**src/rtl/sam_pkg.sv**
```systemverilog
// ============================================================================
// sam_pkg -- shared states, control-bit map, opcodes and control words.
// Revision: 1.0
// ============================================================================
`default_nettype none

package sam_pkg;

  localparam int CW_W = 22;
  typedef logic [CW_W-1:0] ctrl_word_t;

  localparam logic [7:0] DWELL_MAX = 8'hFF;

  typedef enum logic [3:0] {
    S_RST      = 4'd0,
    S_F_ADDR   = 4'd1,
    S_F_MEM    = 4'd2,
    S_F_LATCH  = 4'd3,
    S_F_IR     = 4'd4,
    S_DEC      = 4'd5,
    S_OP_MEM   = 4'd6,
    S_OP_LATCH = 4'd7,
    S_LD_EX    = 4'd8,
    S_ADD_EX   = 4'd9,
    S_ST_MBR   = 4'd10,
    S_ST_MEM   = 4'd11,
    S_BR_T     = 4'd12
  } state_t;

  // Datapath control-bit positions within b.
  localparam int B_PC_ABUS  = 21;
  localparam int B_IR_ABUS  = 20;
  localparam int B_MBR_IBUS = 19;
  localparam int B_MBR_ALU  = 18;
  localparam int B_AC_ALU   = 17;
  localparam int B_ALU_EN   = 16;
  localparam int B_ALU_ADD  = 15;
  localparam int B_ALU_PASS = 14;
  localparam int B_MEM_EN   = 13;
  localparam int B_MEM_WR   = 12;
  localparam int B_IR_LD    = 11;
  localparam int B_ABUS_MAR = 10;
  localparam int B_MEM_MBR  = 9;
  localparam int B_AC_MBR   = 8;
  localparam int B_AC_LD    = 7;
  localparam int B_PC_CLR   = 6;
  localparam int B_PC_INC   = 5;
  localparam int B_ABUS_PC  = 4;
  localparam int B_MEM_RD   = 3;
  localparam int B_MEM_REQ  = 2;
  localparam int B_MBR_WBUS = 1;
  localparam int B_ALU_RBUS = 0;

  localparam logic [1:0] OP_LOAD  = 2'b00;
  localparam logic [1:0] OP_STORE = 2'b01;
  localparam logic [1:0] OP_ADD   = 2'b10;
  localparam logic [1:0] OP_BRN   = 2'b11;

  localparam ctrl_word_t CW_ONE = 22'd1;

  localparam ctrl_word_t CW_RST      = (CW_ONE << B_PC_CLR);
  localparam ctrl_word_t CW_F_ADDR   = (CW_ONE << B_PC_ABUS) | (CW_ONE << B_ABUS_MAR);
  localparam ctrl_word_t CW_F_MEM    = (CW_ONE << B_MEM_EN) | (CW_ONE << B_MEM_RD)
                                     | (CW_ONE << B_MEM_REQ);
  localparam ctrl_word_t CW_F_LATCH  = (CW_ONE << B_MEM_MBR) | (CW_ONE << B_PC_INC);
  localparam ctrl_word_t CW_F_IR     = (CW_ONE << B_MBR_IBUS) | (CW_ONE << B_IR_LD);
  localparam ctrl_word_t CW_DEC      = (CW_ONE << B_IR_ABUS) | (CW_ONE << B_ABUS_MAR);
  localparam ctrl_word_t CW_OP_MEM   = CW_F_MEM;
  localparam ctrl_word_t CW_OP_LATCH = (CW_ONE << B_MEM_MBR);
  localparam ctrl_word_t CW_LD_EX    = (CW_ONE << B_MBR_ALU) | (CW_ONE << B_ALU_EN)
                                     | (CW_ONE << B_ALU_PASS) | (CW_ONE << B_AC_LD)
                                     | (CW_ONE << B_ALU_RBUS);
  localparam ctrl_word_t CW_ADD_EX   = (CW_ONE << B_MBR_ALU) | (CW_ONE << B_AC_ALU)
                                     | (CW_ONE << B_ALU_EN) | (CW_ONE << B_ALU_ADD)
                                     | (CW_ONE << B_AC_LD) | (CW_ONE << B_ALU_RBUS);
  localparam ctrl_word_t CW_ST_MBR   = (CW_ONE << B_AC_MBR) | (CW_ONE << B_MBR_WBUS);
  localparam ctrl_word_t CW_ST_MEM   = (CW_ONE << B_MEM_EN) | (CW_ONE << B_MEM_WR)
                                     | (CW_ONE << B_MEM_REQ);
  localparam ctrl_word_t CW_BR_T     = (CW_ONE << B_IR_ABUS) | (CW_ONE << B_ABUS_PC);

  function automatic logic is_mem_state(input state_t s);
    return (s == S_F_MEM) || (s == S_OP_MEM) || (s == S_ST_MEM);
  endfunction

endpackage

`default_nettype wire

```
**src/rtl/sam_ctrl_rom.sv**
```systemverilog
// ============================================================================
// sam_ctrl_rom -- combinational state-to-control-word lookup.
// Revision: 1.0
// ============================================================================
`default_nettype none

module sam_ctrl_rom
  import sam_pkg::*;
(
  input  state_t     state,
  output ctrl_word_t cw
);

  always_comb begin
    cw = CW_RST;
    case (state)
      S_RST:      cw = CW_RST;
      S_F_ADDR:   cw = CW_F_ADDR;
      S_F_MEM:    cw = CW_F_MEM;
      S_F_LATCH:  cw = CW_F_LATCH;
      S_F_IR:     cw = CW_F_IR;
      S_DEC:      cw = CW_DEC;
      S_OP_MEM:   cw = CW_OP_MEM;
      S_OP_LATCH: cw = CW_OP_LATCH;
      S_LD_EX:    cw = CW_LD_EX;
      S_ADD_EX:   cw = CW_ADD_EX;
      S_ST_MBR:   cw = CW_ST_MBR;
      S_ST_MEM:   cw = CW_ST_MEM;
      S_BR_T:     cw = CW_BR_T;
      default:    cw = CW_RST;
    endcase
  end

endmodule

`default_nettype wire

```
**src/rtl/sam_sequencer.sv**
```systemverilog
// ============================================================================
// sam_sequencer -- Moore control sequencer for the SAM datapath.
// Optional wait-timeout abort is built when SAM_SEQ_WAIT_TIMEOUT_EN is defined.
// Revision: 1.0
// ============================================================================
`default_nettype none

module sam_sequencer
  import sam_pkg::*;
#(
  parameter int unsigned TIMEOUT = 255
) (
  input  logic            clk,
  input  logic            rst,
  input  logic            mem_wait,
  input  logic            ir15,
  input  logic            ir14,
  input  logic            ac15,
  output logic [CW_W-1:0] b,
  output logic            instr_done,
  output logic            bus_err
);

  if (TIMEOUT < 2 || TIMEOUT > 255) begin : g_timeout_range_check
    $error("sam_sequencer: TIMEOUT must be in 2..255");
  end

  state_t     state_q, state_d;
  logic       op_add_q, op_add_d;
  logic [7:0] dwell_q, dwell_d;
  ctrl_word_t b_q, b_d;
  logic       instr_done_q, instr_done_d;

  logic       in_mem;
  logic       mem_ready;
  logic       abort;
  logic [1:0] opcode;

  assign opcode = {ir15, ir14};

`ifdef SAM_SEQ_WAIT_TIMEOUT_EN
  localparam logic [7:0] TIMEOUT_LAST = 8'(TIMEOUT - 1);
  logic [7:0] wait_q, wait_d;
  logic       bus_err_q;
`endif

  always_comb begin
    state_d      = state_q;
    op_add_d     = op_add_q;
    dwell_d      = dwell_q;
    abort        = 1'b0;
    instr_done_d = 1'b0;
    in_mem       = is_mem_state(state_q);
    // A memory state lasts at least two cycles; dwell_q is zero in the first.
    mem_ready    = in_mem && (dwell_q != 8'd0) && !mem_wait;

    if (in_mem && (dwell_q != DWELL_MAX)) begin
      dwell_d = dwell_q + 8'd1;
    end

    case (state_q)
      S_RST:      state_d = S_F_ADDR;
      S_F_ADDR:   state_d = S_F_MEM;
      S_F_MEM:    if (mem_ready) state_d = S_F_LATCH;
      S_F_LATCH:  state_d = S_F_IR;
      S_F_IR:     state_d = S_DEC;
      S_DEC: begin
        op_add_d = (opcode == OP_ADD);
        case (opcode)
          OP_LOAD,
          OP_ADD:   state_d = S_OP_MEM;
          OP_STORE: state_d = S_ST_MBR;
          OP_BRN:   state_d = ac15 ? S_BR_T : S_F_ADDR;
          default:  state_d = S_F_ADDR;
        endcase
      end
      S_OP_MEM:   if (mem_ready) state_d = S_OP_LATCH;
      S_OP_LATCH: state_d = op_add_q ? S_ADD_EX : S_LD_EX;
      S_ST_MBR:   state_d = S_ST_MEM;
      S_ST_MEM:   if (mem_ready) state_d = S_F_ADDR;
      default:    state_d = S_F_ADDR;
    endcase

`ifdef SAM_SEQ_WAIT_TIMEOUT_EN
    wait_d = 8'd0;
    if (in_mem && mem_wait) begin
      if (wait_q == TIMEOUT_LAST) begin
        abort   = 1'b1;
        state_d = S_F_ADDR;
      end else begin
        wait_d = wait_q + 8'd1;
      end
    end
    if (state_d != state_q) begin
      wait_d = 8'd0;
    end
`endif

    if (state_d != state_q) begin
      dwell_d = 8'd0;
    end

    // Completion is flagged on the return to fetch, never after RST or an abort.
    if ((state_d == S_F_ADDR) && !abort &&
        (state_q inside {S_LD_EX, S_ADD_EX, S_BR_T, S_DEC, S_ST_MEM})) begin
      instr_done_d = 1'b1;
    end
  end

  sam_ctrl_rom u_ctrl_rom (
    .state (state_d),
    .cw    (b_d)
  );

  always_ff @(posedge clk or posedge rst) begin
    if (rst) begin
      state_q      <= S_RST;
      op_add_q     <= 1'b0;
      dwell_q      <= 8'd0;
      b_q          <= CW_RST;
      instr_done_q <= 1'b0;
    end else begin
      state_q      <= state_d;
      op_add_q     <= op_add_d;
      dwell_q      <= dwell_d;
      b_q          <= b_d;
      instr_done_q <= instr_done_d;
    end
  end

`ifdef SAM_SEQ_WAIT_TIMEOUT_EN
  always_ff @(posedge clk or posedge rst) begin
    if (rst) begin
      wait_q    <= 8'd0;
      bus_err_q <= 1'b0;
    end else begin
      wait_q    <= wait_d;
      bus_err_q <= abort;
    end
  end

  assign bus_err = bus_err_q;
`else
  assign bus_err = 1'b0;
`endif

  assign b          = b_q;
  assign instr_done = instr_done_q;

endmodule

`default_nettype wire

```
**config.mk**
```make
export PLATFORM = ihp-sg13g2
export DESIGN_NAME = sam_sequencer
export DESIGN_NICKNAME = d
export VERILOG_FILES = /design/src/rtl/sam_pkg.sv /design/src/rtl/sam_ctrl_rom.sv /design/src/rtl/sam_sequencer.sv
export SDC_FILE = /design/constraint.sdc
export NUM_CORES = 1
export LEC_CHECK = 0
export BUFFER_PORTS_ARGS = -buffer_cell sg13g2_buf_2
export CAP_MARGIN = 10
export CORE_MARGIN = 20
export CORE_UTILIZATION = 40
export CTS_CLUSTER_DIAMETER = 200
export DETAILED_ROUTE_END_ITERATION = 10
export SYNTH_ARGS = -nofsm -noshare
export SYNTH_HDL_FRONTEND = slang
export SYNTH_SLANG_ARGS = --single-unit
```
**constraint.sdc**
```tcl
create_clock -name clk -period 1.1 [get_ports clk]
set_input_delay 0.11 -clock clk [delete_from_list [all_inputs] [get_ports clk]]
set_output_delay 0.11 -clock clk [all_outputs]
set_load 0.02 [all_outputs]
```
==> summary by stage, run 1 <==
STA
The final period utilization is 98.3%. At the pin with the least slew margin, the transition time is 0.222 ns. In the final timing run, aggregate negative setup slack is 0 ns. In this run the tightest slew margin relative to its limit is 91.1%.

The number of max-slew violations in the final report is 0. The number of max-fanout violations in the final report was 0. Setup repair after global routing could not meet its margin everywhere. The number of endpoints with negative hold slack in the final report came to 0.

Timing would allow up to 925 MHz. For the final database, setup skew stands at 0.00669 ns. Setup violations remaining at the end of the flow were counted as 0.

For the finished layout, the period the worst path requires is 1.08 ns.

Routing
The post-detailed-route wirelength per cell is 23.2 um. After detailed routing, the Metal4 layer carries 146 um of wire. The first routing iteration left 84 violations.

After detailed routing, the wire length on Metal2 is 2460 um. Summed over all layers, the routed wires come to 4450 um. After detailed routing, the number of remaining DRC violations is 0. In the detailed route, the total length drawn on Metal3 is 1840 um. The total number of vias is 1112. The detail-routed via count per cell is 5.79. The count of nets left with antenna violations once routing finished came out at 0.

The number of iterations in the first detailed-routing pass is 6.

Synth
In this run, distinct cell masters in the synthesized netlist total 31. Synthesis produced 142 cells. The net count after synthesis is 148.

After synthesis the cells add up to 2450 um^2. Yosys attributes the largest share of cell area to sg13g2_dfrbpq_1, sg13g2_nor2_1, sg13g2_nor3_1. The number of storage elements in the synthesis netlist is 29.

For this run, the number of Yosys warnings is 1. The cell taking the most area after synthesis is sg13g2_dfrbpq_1. The most frequent cell after synthesis is sg13g2_dfrbpq_1.

The proportion of netlist area held by the largest area contributor is 58.0%. The most used flip-flop cell after synthesis is sg13g2_dfrbpq_1. Sorting the synthesized cells by how often they occur yields sg13g2_dfrbpq_1, sg13g2_nor2_1, sg13g2_inv_1, sg13g2_nor3_1. The portion of the post-synthesis area used by sequential elements is 58.0%. Each instance of the synthesized netlist takes up on average 17.3 um^2.

Pwr
The power per standard cell area is 1160 nW/um^2. Net switching is 27.7% of the power. Summed over all nets, the switching power comes to 960 uW. The analysis attributes to cell leakage a power of 0.196 uW.

Combinational logic is responsible for 29.9% of the overall power. The design internal power is 2500 uW. IR analysis of the VDD net gives a maximum drop of 4.52 mV. The register share of total power is 54.0%.

Of the total power, the clock network draws 16.0%.

GRT
Summed over all layers, the global routing overflow is 0. In the global route stage, Metal4 resource usage came out at 0.205%. The global-route wire length before repair is 6770 um. The Metal3 track demand over resource in global routing is 6.63%.

The global routing's busiest layer is Metal2. In the global route stage, overall resource usage came out at 4.53%. The Metal2 layer usage reported by global route is 12.0%. The number of antenna violations at the first check in global routing is 0.

The via count of the first global-routing pass is 1046. Entering global routing, the biggest net connects 9 pins.

Placement
In this run the tool buffered the top-level ports with 28 buffer cells. At the end of routability-driven placement, the weighted congestion stood at 0.542. The number of instances in the placed design is 177. Once detailed placement completed, the half-perimeter wirelength came to 3340 um.

Die
The cell row count is 20. For this floorplan the total number of well-tap instances is 0. In this run the vertical extent of the chip is 118 um. The core region is 5880 um^2. The x dimension of the die is 118 um. The number of top-level design ports is 30. The area of the die is 14000 um^2. The initial utilization of the core area, before any placement, comes to 41.7%.

Worst setup path
The worst setup path is captured at a flip-flop. By startpoint and endpoint, the worst setup path is classified as flip-flop to flip-flop. The data required time of the worst path is 1.20 ns. The data arrival time of the critical path is 1.18 ns. Of all nets on the critical path, the largest fanout is 4.

The capture instance of the worst register-to-register path is b[13]. The worst register-to-register path has a setup slack of 0.02 ns. The number of cells on the worst reg-to-reg path is 5. The startpoint identified for the worst register-to-register timing path is dwell_q[7].

The kind of start point of the critical path is a flip-flop. The launch point of the critical path is dwell_q[7].

Outcome
The run finished with clean final reports.

Clock network
The maximum clock insertion buffer count is 2. The number of clock buffers inserted by TritonCTS is 9. Clock-pin slew was measured on the worst setup and hold paths at 0.04 ns. The latest clock arrival within the worst-skew pair is 0.22 ns. The number of levels in the clock H-tree is 3.

TritonCTS built the clock tree. Clock tree synthesis found a total of 29 sinks. The tree is rooted in a sg13g2_buf_4.

Hold path
The type of the worst min-delay path is primary input to flip-flop. The hold path startpoint is ir14. The hold-critical path depth is 3. For hold timing, the worst endpoint is op_add_q.

Cells and area
In the final design database the tool counted 197 nets. The antenna diode count is 0. The share of final-layout standard cells stronger than drive strength 1 is 31.3%. The finished layout holds 192 standard cells, fillers aside. Compared with the post-synthesis result, the final layout area differs by 22.1%. The filler cells instantiated in the layout total 334.

Flow run
The number of max-cap violations is 0.
## sequential cells by signal, summed over array words and instances (netlist names)
name,cells
state_q,4
instr_done,1
op_add_q,1
b,15
dwell_q,8
## metrics by stage
step	setup WS [ns]	area [um^2]	util [%]	hold WS (ns)	power, uW
floorplan	0.118	2450	-	0.267	2540
detailed placement	-0.00699	2760	46.9	0.303	2840
global route	-0.0400	2990	50.9	0.132	3640
CTS	0.00718	2920	49.7	0.132	3430
finish	0.0188	2990	50.9	0.141	3460
global placement	-0.000781	2760	46.9	0.304	2820
## layout make-up
class,count,area (um^2),share of cell area (%)
Tie cell,2,14.5,0.485
Clock buffer,9,131,4.36
Sequential cell,29,1430,47.8
Clock inverter,3,16.3,0.545
Timing Repair Buffer,50,439,14.7
Multi-Input combinational cell,87,898,30.0
Inverter,12,65.3,2.18
## timing repair
item,in CTS,in global routing
pin swaps,1,9
setup buffers,1,2
resized for setup,1,15
hold endpoints to repair,0,0
setup endpoints to repair,5,14
hold buffers,0,0
## power by group through the flow
stage,clock network [uW],logic (uW),registers (uW)
2_1_floorplan,0,635,1910
3_3_place_gp,0,957,1860
3_5_place_dp,0,973,1870
4_1_cts,573,1000,1850
5_1_grt,623,1130,1880
6_report,555,1040,1870
## how the worst max path moves through the flow
stage | endpoint | slack, ns | cells after the start
final | b[13] | 0.02 | 5
after global routing | b[13] | -0.04 | 5
after CTS | instr_done | 0.007 | 6
after detailed placement | instr_done | -0.007 | 6
after global placement | instr_done | -0.0008 | 6
after floorplan | b[8] | 0.12 | 6
## cell usage in the layout (no fill, tap or decap), types with 2 or more instances in the layout
cell and count:
sg13g2_or4_1 2, sg13g2_nor2_2 5, sg13g2_a21oi_1 8, sg13g2_inv_1 15, sg13g2_dfrbpq_2 5, sg13g2_nand3b_1 4, sg13g2_a21o_1 2, sg13g2_buf_1 19
sg13g2_nor3_2 7, sg13g2_buf_2 29, sg13g2_o21ai_1 7, sg13g2_nor2b_1 2, sg13g2_nand2b_1 4, sg13g2_buf_4 10, sg13g2_xnor2_1 3, sg13g2_nand3_1 3
sg13g2_nand2_1 7, sg13g2_nor3_1 5, sg13g2_dfrbpq_1 24, sg13g2_nor2_1 13, sg13g2_or2_1 4
## kinds of logic (layout without fill, tap and decap cells)
kind of cell    after synthesis  after routing  synth area share [%]
buf+inv                      24             74                  7.11
mux                           1              1                 0.740
other cells                   2              2                 0.592
compound gates               19             19                  7.62
flops                        29             29                  58.0
simple gates                 64             64                  24.2
xor+xnor                      3              3                  1.78
## per-layer routing
| metal | up-vias | part of all wire (%) |
|---|---|---|
| Metal3 | 25 | 41 |
| Metal5 | - | 0 |
| Metal1 | 583 | - |
| Metal4 | 0 | 3.3 |
| Metal2 | 504 | 55 |
## worst max-delay path: stages (launching register included)
cell             delay (ns)
sg13g2_dfrbpq_1        0.18
sg13g2_or4_1           0.23
sg13g2_o21ai_1         0.15
sg13g2_a22oi_1         0.19
sg13g2_nor3_2          0.13
sg13g2_or2_1           0.09
No activity file was read; power rests on OpenSTA's default activity.
==> inputs of run 2 (changes only) <==
--- a/config.mk
+++ b/config.mk
@@ -11,6 +11,7 @@
 export CORE_UTILIZATION = 40
 export CTS_CLUSTER_DIAMETER = 200
 export DETAILED_ROUTE_END_ITERATION = 10
+export SETUP_SLACK_MARGIN = 0.02
 export SYNTH_ARGS = -nofsm -noshare
 export SYNTH_HDL_FRONTEND = slang
 export SYNTH_SLANG_ARGS = --single-unit
==> summary by stage, run 2 (same netlist as run 1, synthesis figures left out) <==
Outcome
The flow ran to the end, and the final reports show no timing, DRC or antenna violations.

STA
The number of max-slew violations in the final report is 0. Final hold analysis gives a worst-case slack of 0.139 ns. The relative max-transition margin is 91.1%. The number of endpoints with negative hold slack in the final report came to 0. The final period utilization is 98.0%. The number of max-fanout violations in the final report is 0.

Setup repair after global routing could not meet its margin everywhere. At the pin with the least slew margin, the transition time is 0.222 ns. The maximum frequency from static timing analysis is 928 MHz.

The worst clock skew on the final layout is 0.00602 ns. The worst path in the final design needs a cycle of 1.08 ns, including I/O delays and setup. Setup violations remaining at the end of the flow were counted as 0.

Clock network
The H-tree was split into 3 levels. The clock input transition at the sequential cells of the worst setup and hold paths is 0.04 ns. The number of clock buffers added by TritonCTS is 9. The latest clock arrival within the worst-skew pair is 0.22 ns. The number of clock sinks is 29. TritonCTS built the clock tree.

The maximum clock insertion buffer count is 2. In this run the clock root is driven by a sg13g2_buf_4.

GRT
The number of antenna violations at the first check in global routing is 0. The first global-routing pass estimated 6770 um of wire. The total overflow reported by the global router is 0. The via count of the first global-routing pass was 1046. The overall global routing resource usage is 4.53%. The maximum number of pins on one net before global-route repair is 9.

Pwr
The power per standard cell area is 1150 nW/um^2. The maximum resistive drop on vdd is 4.45 mV. The completed layout was analyzed and its total power is 3500 uW. The analysis attributes to cell leakage a power of 0.194 uW.

Worst setup path
The largest driver fanout on the critical path is 4. Traced cell by cell, the critical path runs through or4_1 > o21ai_1 > a22oi_1 > nor3_2 > or2_1. The worst setup path is captured at a flip-flop. Among cell families on the critical path, the largest total delay comes from simple AND/OR/NAND/NOR gates. Counting cells, the worst reg-to-reg path comes to 5. The critical path runs through a total of 5 cells. The critical path is of the flip-flop to flip-flop type. The capture instance of the worst register-to-register path is b[13].

For the worst setup path, the data arrival time is 1.18 ns. The setup slack of the worst register-to-register path is 0.02 ns. The worst register-to-register path begins at dwell_q[7]. The master of the slowest instance on the critical path is sg13g2_or4_1.

The delay contributed by the slowest stage of the critical path is 0.23 ns. The number of buffers and inverters on the critical path is 0. The kind of start point of the critical path is a flip-flop. For the worst setup path, the data required time is 1.20 ns.

Die
Tap insertion was completed with 0 tapcells. The initial utilization of the core area, before any placement, comes to 41.7%. Measured along the x axis, the die boundary spans 118 um.

The area of the core is 5880 um^2. The cell row count is 20. Measured along the y axis, the die boundary spans 118 um. 30 I/O pins were placed.

The floorplan step defined a die boundary enclosing 14000 um^2.

Cells and area
Cells with a size suffix above 1 make up 33.8% of the layout. The total area of multi-input combinational cells is 909 um^2. The register with the most flip-flops in the layout has 15 of them. From synthesis to final layout, the design area changed by 23.8%. The design area is 3030 um^2. The area taken by flip-flops and latches is 1430 um^2. The antenna diode count is 0. The filler cells instantiated in the layout total 334. The top cell types in the final layout, fill and taps aside, are sg13g2_buf_2, sg13g2_dfrbpq_1, sg13g2_buf_1. In the final design database the tool counted 200 nets. Leaving out fill and tap cells, the most frequent cell in the layout is sg13g2_buf_2. After the flow finishes, the layout carries non-filler instances totaling 195.

Hold path
The type of the worst min-delay path is primary input to flip-flop. For hold timing, the worst endpoint is op_add_q. Counting instances, the worst hold path has a depth of 3.

The hold path startpoint is ir14.

Routing
Dividing the detail-routed wire length by the instance count gives 23.0 um. The detail-routed via count per cell is 5.69. The post-detailed-route count of antenna-violating nets is 0. In the routed design, unresolved DRC markers number 0. The detailed router placed 1110 vias in this run. The violation count after the first detailed-routing iteration is 101. The total wire length after detailed routing is 4480 um. For this run, the detailed router's first-pass iteration total came to 4.

Placement
After detailed placement, the design holds a cell count of 177. The congestion estimate from routability-driven global placement came to 0.542. The placed cell area is 2760 um^2. Detailed placement finished with a half-perimeter wire length of 3340 um. The count of input and output buffers is 28.

Flow run
Across the run, the number of max-cap violations was 0.
## run 2: cell count changes in the layout (fill, tap and decap cells not counted), sizes merged
cell	change
buf	+3
## run 2: worst max-delay path by stage
stage,from,to,slack [ns]
5_1_grt,dwell_q[7],b[13],-0.04
2_1_floorplan,state_q[1],b[8],0.12
4_1_cts,state_q[0],instr_done,0.007
3_5_place_dp,state_q[0],instr_done,-0.007
3_3_place_gp,state_q[0],instr_done,-0.0008
6_report,dwell_q[7],b[13],0.02
## run 2: repair_timing
item | CTS | global route
pin swaps | 1 | 13
hold buffers | 0 | 0
gates resized for setup | 1 | 21
endpoints found under the setup margin | 6 | 16
setup buffers | 1 | 5
## run 2: per-stage QoR
stage	TNS (ns)	utilization, %	setup slack, ns
6_report	0	51.6	0.0224
4_1_cts	0	49.7	0.00718
5_1_grt	-0.0691	51.6	-0.0390
3_3_place_gp	-0.000781	46.9	-0.000781
2_1_floorplan	0	-	0.118
3_5_place_dp	-0.00699	46.9	-0.00699
## run 2: power breakdown
| part | switching, uW | total, uW | internal [uW] |
|---|---|---|---|
| combinational | 631 | 1080 | 449 |
| sequential | 102 | 1870 | 1770 |
| clock | 247 | 554 | 306 |
| total | 980 | 3500 | 2520 |
## run 2: per-layer routing
| metal | wire length, um | global-route usage (%) |
|---|---|---|
| Metal2 | 2510 | 12.0 |
| Metal3 | 1820 | 6.63 |
| Metal4 | 145 | 0.205 |
| Metal5 | 0 | 0 |
## run 2: cell type report
class,count,share of cell area [%]
sequential,29,47.1
tie,2,0.478
inverter,12,2.15
timing repair buffer,53,15.4
multi-input combinational,87,30.0
clock inverter,3,0.538
clock buffer,9,4.31
## run 2: worst reg2reg max path, delay by kind of cell, from the launching register on
| family | cells | stage delay, ns |
|---|---|---|
| DFF | 1 | 0.18 |
| and+or+nand+nor | 3 | 0.45 |
| AOI/OAI and AO/OA | 2 | 0.33 |
==> inputs of run 3 (changes only) <==
--- a/config.mk
+++ b/config.mk
@@ -7,10 +7,10 @@
 export LEC_CHECK = 0
 export BUFFER_PORTS_ARGS = -buffer_cell sg13g2_buf_2
 export CAP_MARGIN = 10
-export CORE_MARGIN = 20
 export CORE_UTILIZATION = 40
 export CTS_CLUSTER_DIAMETER = 200
 export DETAILED_ROUTE_END_ITERATION = 10
+export PLACE_DENSITY = 0.62
 export SETUP_SLACK_MARGIN = 0.02
 export SYNTH_ARGS = -nofsm -noshare
 export SYNTH_HDL_FRONTEND = slang
==> constraint.sdc (replaced) <==
create_clock -name clk -period 1.1 [get_ports clk]
set_input_delay 0.33 -clock clk [delete_from_list [all_inputs] [get_ports clk]]
set_output_delay 0.33 -clock clk [all_outputs]
set_load 0.02 [all_outputs]
==> summary by stage, run 3 (same netlist as run 1, synthesis figures left out) <==
Outcome
The flow ran to the end, and the final reports show no timing, DRC or antenna violations.

STA
The slew at the pin with the worst max-slew slack is 0.226 ns. Subtracting the final worst setup slack from the clock period gives 1.07 ns. The final period utilization is 97.1%. The maximum frequency from static timing analysis is 936 MHz. Setup repair after global routing could not meet its margin everywhere. For the final routed database, the setup TNS stands at 0 ns. The number of max-slew violations in the final report is 0. Measured against its own limit, the worst slew margin works out to 91.0%.

The number of endpoints with negative hold slack in the final report is 0. The number of max-fanout violations in the final report is 0. Setup violations remaining at the end of the flow were counted as 0.

The final hold slack is 0.313 ns. The worst clock skew on the final layout is 0.00418 ns.

Worst setup path
The number of cells on the worst reg-to-reg path is 6. For the worst setup path, the data required time is 1.19 ns. In this run the worst setup path begins at state_q[1].

The worst setup path is launched from a flip-flop. The critical path ends at b[8]. In this run the worst path has a maximum fanout of 8. The data arrival time of the critical path is 1.16 ns. The kind of end point of the critical path is a flip-flop. By startpoint and endpoint, the worst setup path is classified as flip-flop to flip-flop. The setup check on the worst reg-to-reg path leaves a slack of 0.03 ns.

The startpoint of the worst register-to-register path is state_q[1]. The endpoint identified for the worst register-to-register timing path is b[8].

Placement
Summed over all nets, the half-perimeter wirelength after detailed placement is 3370 um. Buffers placed on the I/O ports in this run total 28. The final weighted congestion in routability-driven placement is 0.461.

The number of instances in the placed design is 184.

Cells and area
The library cell used most frequently in the layout, excluding fill and tap cells, is sg13g2_buf_2. Counting the fill cells in the layout gives 348. The top cell types in the final layout, fill and taps aside, are sg13g2_buf_2, sg13g2_dfrbpq_1, sg13g2_buf_1. The post-synthesis to final-layout area growth is 23.1%. Excluding fillers, the count of instances in the completed layout stands at 200. The flip-flop count of the largest register, all copies and words added is 15.

The share of final-layout standard cells stronger than drive strength 1 is 28.0%. The antenna diode count is 0. The final-stage net count is 205.

Pwr
Per report_power, the sequential group accounts for 53.1% of the total. Summed over all cells, the static leakage comes to 0.192 uW. The maximum resistive drop on vdd is 9.34 mV. Of the total power, the share spent switching nets is 27.3%. The design draws 3510 uW. In this run, the combinational gates consume 31.2% of the power.

The share of total power dissipated in the clock network is 15.7%. The power per standard cell area is 1160 nW/um^2. The switching power of the nets is 960 uW. The internal power of the cells totals 2550 uW.

Clock network
The cell chosen for the clock root is sg13g2_buf_4. The H-tree was split into 3 levels. TritonCTS built the clock tree. The clock input transition at the sequential cells of the worst setup and hold paths is 0.04 ns. The clock reaches the later pin of the worst-skew pair after 0.21 ns. The maximum clock insertion buffer count is 2. The number of clock buffers inserted by TritonCTS is 9. The number of clock sinks is 29. After clock tree synthesis, the flow added hold-fix buffers numbering 0.

GRT
The number of antenna violations at the first check in global routing is 0. Global routing used 12.5% of the available Metal2 tracks. For this run, the total global-route usage over all layers was measured as 4.91%.

The Metal3 track demand over resource in global routing is 7.62%. The global-route wire length before repair is 6830 um. In the global route stage, Metal4 resource usage came out at 0.151%. The via count of the first global-routing pass came to 1154. The total overflow left after global routing is 0. The maximum number of pins on one net before global-route repair is 9. The global routing's busiest layer is Metal2.

Routing
For this run, design rule violations remaining after detail routing come to 0. The post-detailed-route wirelength per cell is 21.9 um. The violation count after the first detailed-routing iteration is 89.

The Metal4 wirelength from detailed routing is 185 um. The total number of vias is 1143. The detail-routed via count per cell is 5.72.

The detailed router put a total of 2280 um of wire on Metal2. For this block, the routed nets add up to 4380 um of wire. The post-detailed-route count of antenna-violating nets is 0. After detailed routing, the Metal3 layer carries 1920 um of wire. For this run, the detailed router's first-pass iteration total came to 4.

Hold path
The worst hold path belongs to the class flip-flop to flip-flop.

Die
The area of the die is 12800 um^2. The floorplan has 20 rows. For this design the top-level I/O count stands at 30. The height of the chip is 113 um. The total area inside the core boundary comes to 5880 um^2. The number of well-tap cells placed is 0. The x dimension of the die is 113 um. The effective utilization at floorplan is 41.7%.

Flow run
Max-cap violations in this run came to 0.
run 3: worst min-delay path by stage:
stage / startpoint / end / slack [ns] / cells after the start
2_1_floorplan: op_add_q / b[17] / 0.27 / 2
3_3_place_gp: op_add_q / b[17] / 0.30 / 2
3_5_place_dp: op_add_q / b[17] / 0.30 / 2
4_1_cts: op_add_q / b[17] / 0.31 / 2
5_1_grt: state_q[2] / b[5] / 0.32 / 1
6_report: state_q[2] / b[5] / 0.31 / 1
run 3: through the flow:
step / instance area (um^2) / utilization, % / worst slack (ns)
after global placement: 2810 / 47.7 / -0.0219
after CTS: 2980 / 50.6 / 0.00495
final: 3020 / 51.3 / 0.0318
after detailed placement: 2810 / 47.7 / -0.0721
after global routing: 3020 / 51.3 / -0.0577
after floorplan: 2450 / - / 0.0322
run 3: worst max-delay path: stages, from the launching register on:
cell,delay [ns]
sg13g2_dfrbpq_1,0.24
sg13g2_buf_8,0.11
sg13g2_nor2_2,0.03
sg13g2_a221oi_1,0.17
sg13g2_o21ai_1,0.14
sg13g2_nand2b_2,0.17
sg13g2_nor3_2,0.09
run 3: per-layer routing:
| metal | vias up | part of all wire, % |
|---|---|---|
| Metal3 | 34 | 44 |
| Metal4 | 0 | 4.2 |
| Metal5 | - | 0 |
| Metal1 | 596 | - |
| Metal2 | 513 | 52 |
run 3: final cells by class:
type / count / area, um^2 / share of cell area (%)
Sequential cell: 29 / 1430 / 47.3
Multi-Input combinational cell: 87 / 858 / 28.4
Timing Repair Buffer: 58 / 503 / 16.7
Clock buffer: 9 / 131 / 4.33
Inverter: 12 / 67.1 / 2.22
Clock inverter: 3 / 16.3 / 0.541
Tie cell: 2 / 14.5 / 0.481
run 3: power groups by stage:
stage               registers [uW]  clock network, uW  logic, uW
finish                        1870                551       1100
global route                  1890                611       1200
CTS                           1860                569       1060
detailed placement            1870                  0       1020
global placement              1870                  0       1000
floorplan                     1910                  0        635
run 3: what timing repair did:
item,in CTS,in global routing
gates resized for setup,3,9
setup endpoints to repair,4,20
setup buffers,2,2
pin swaps,2,8
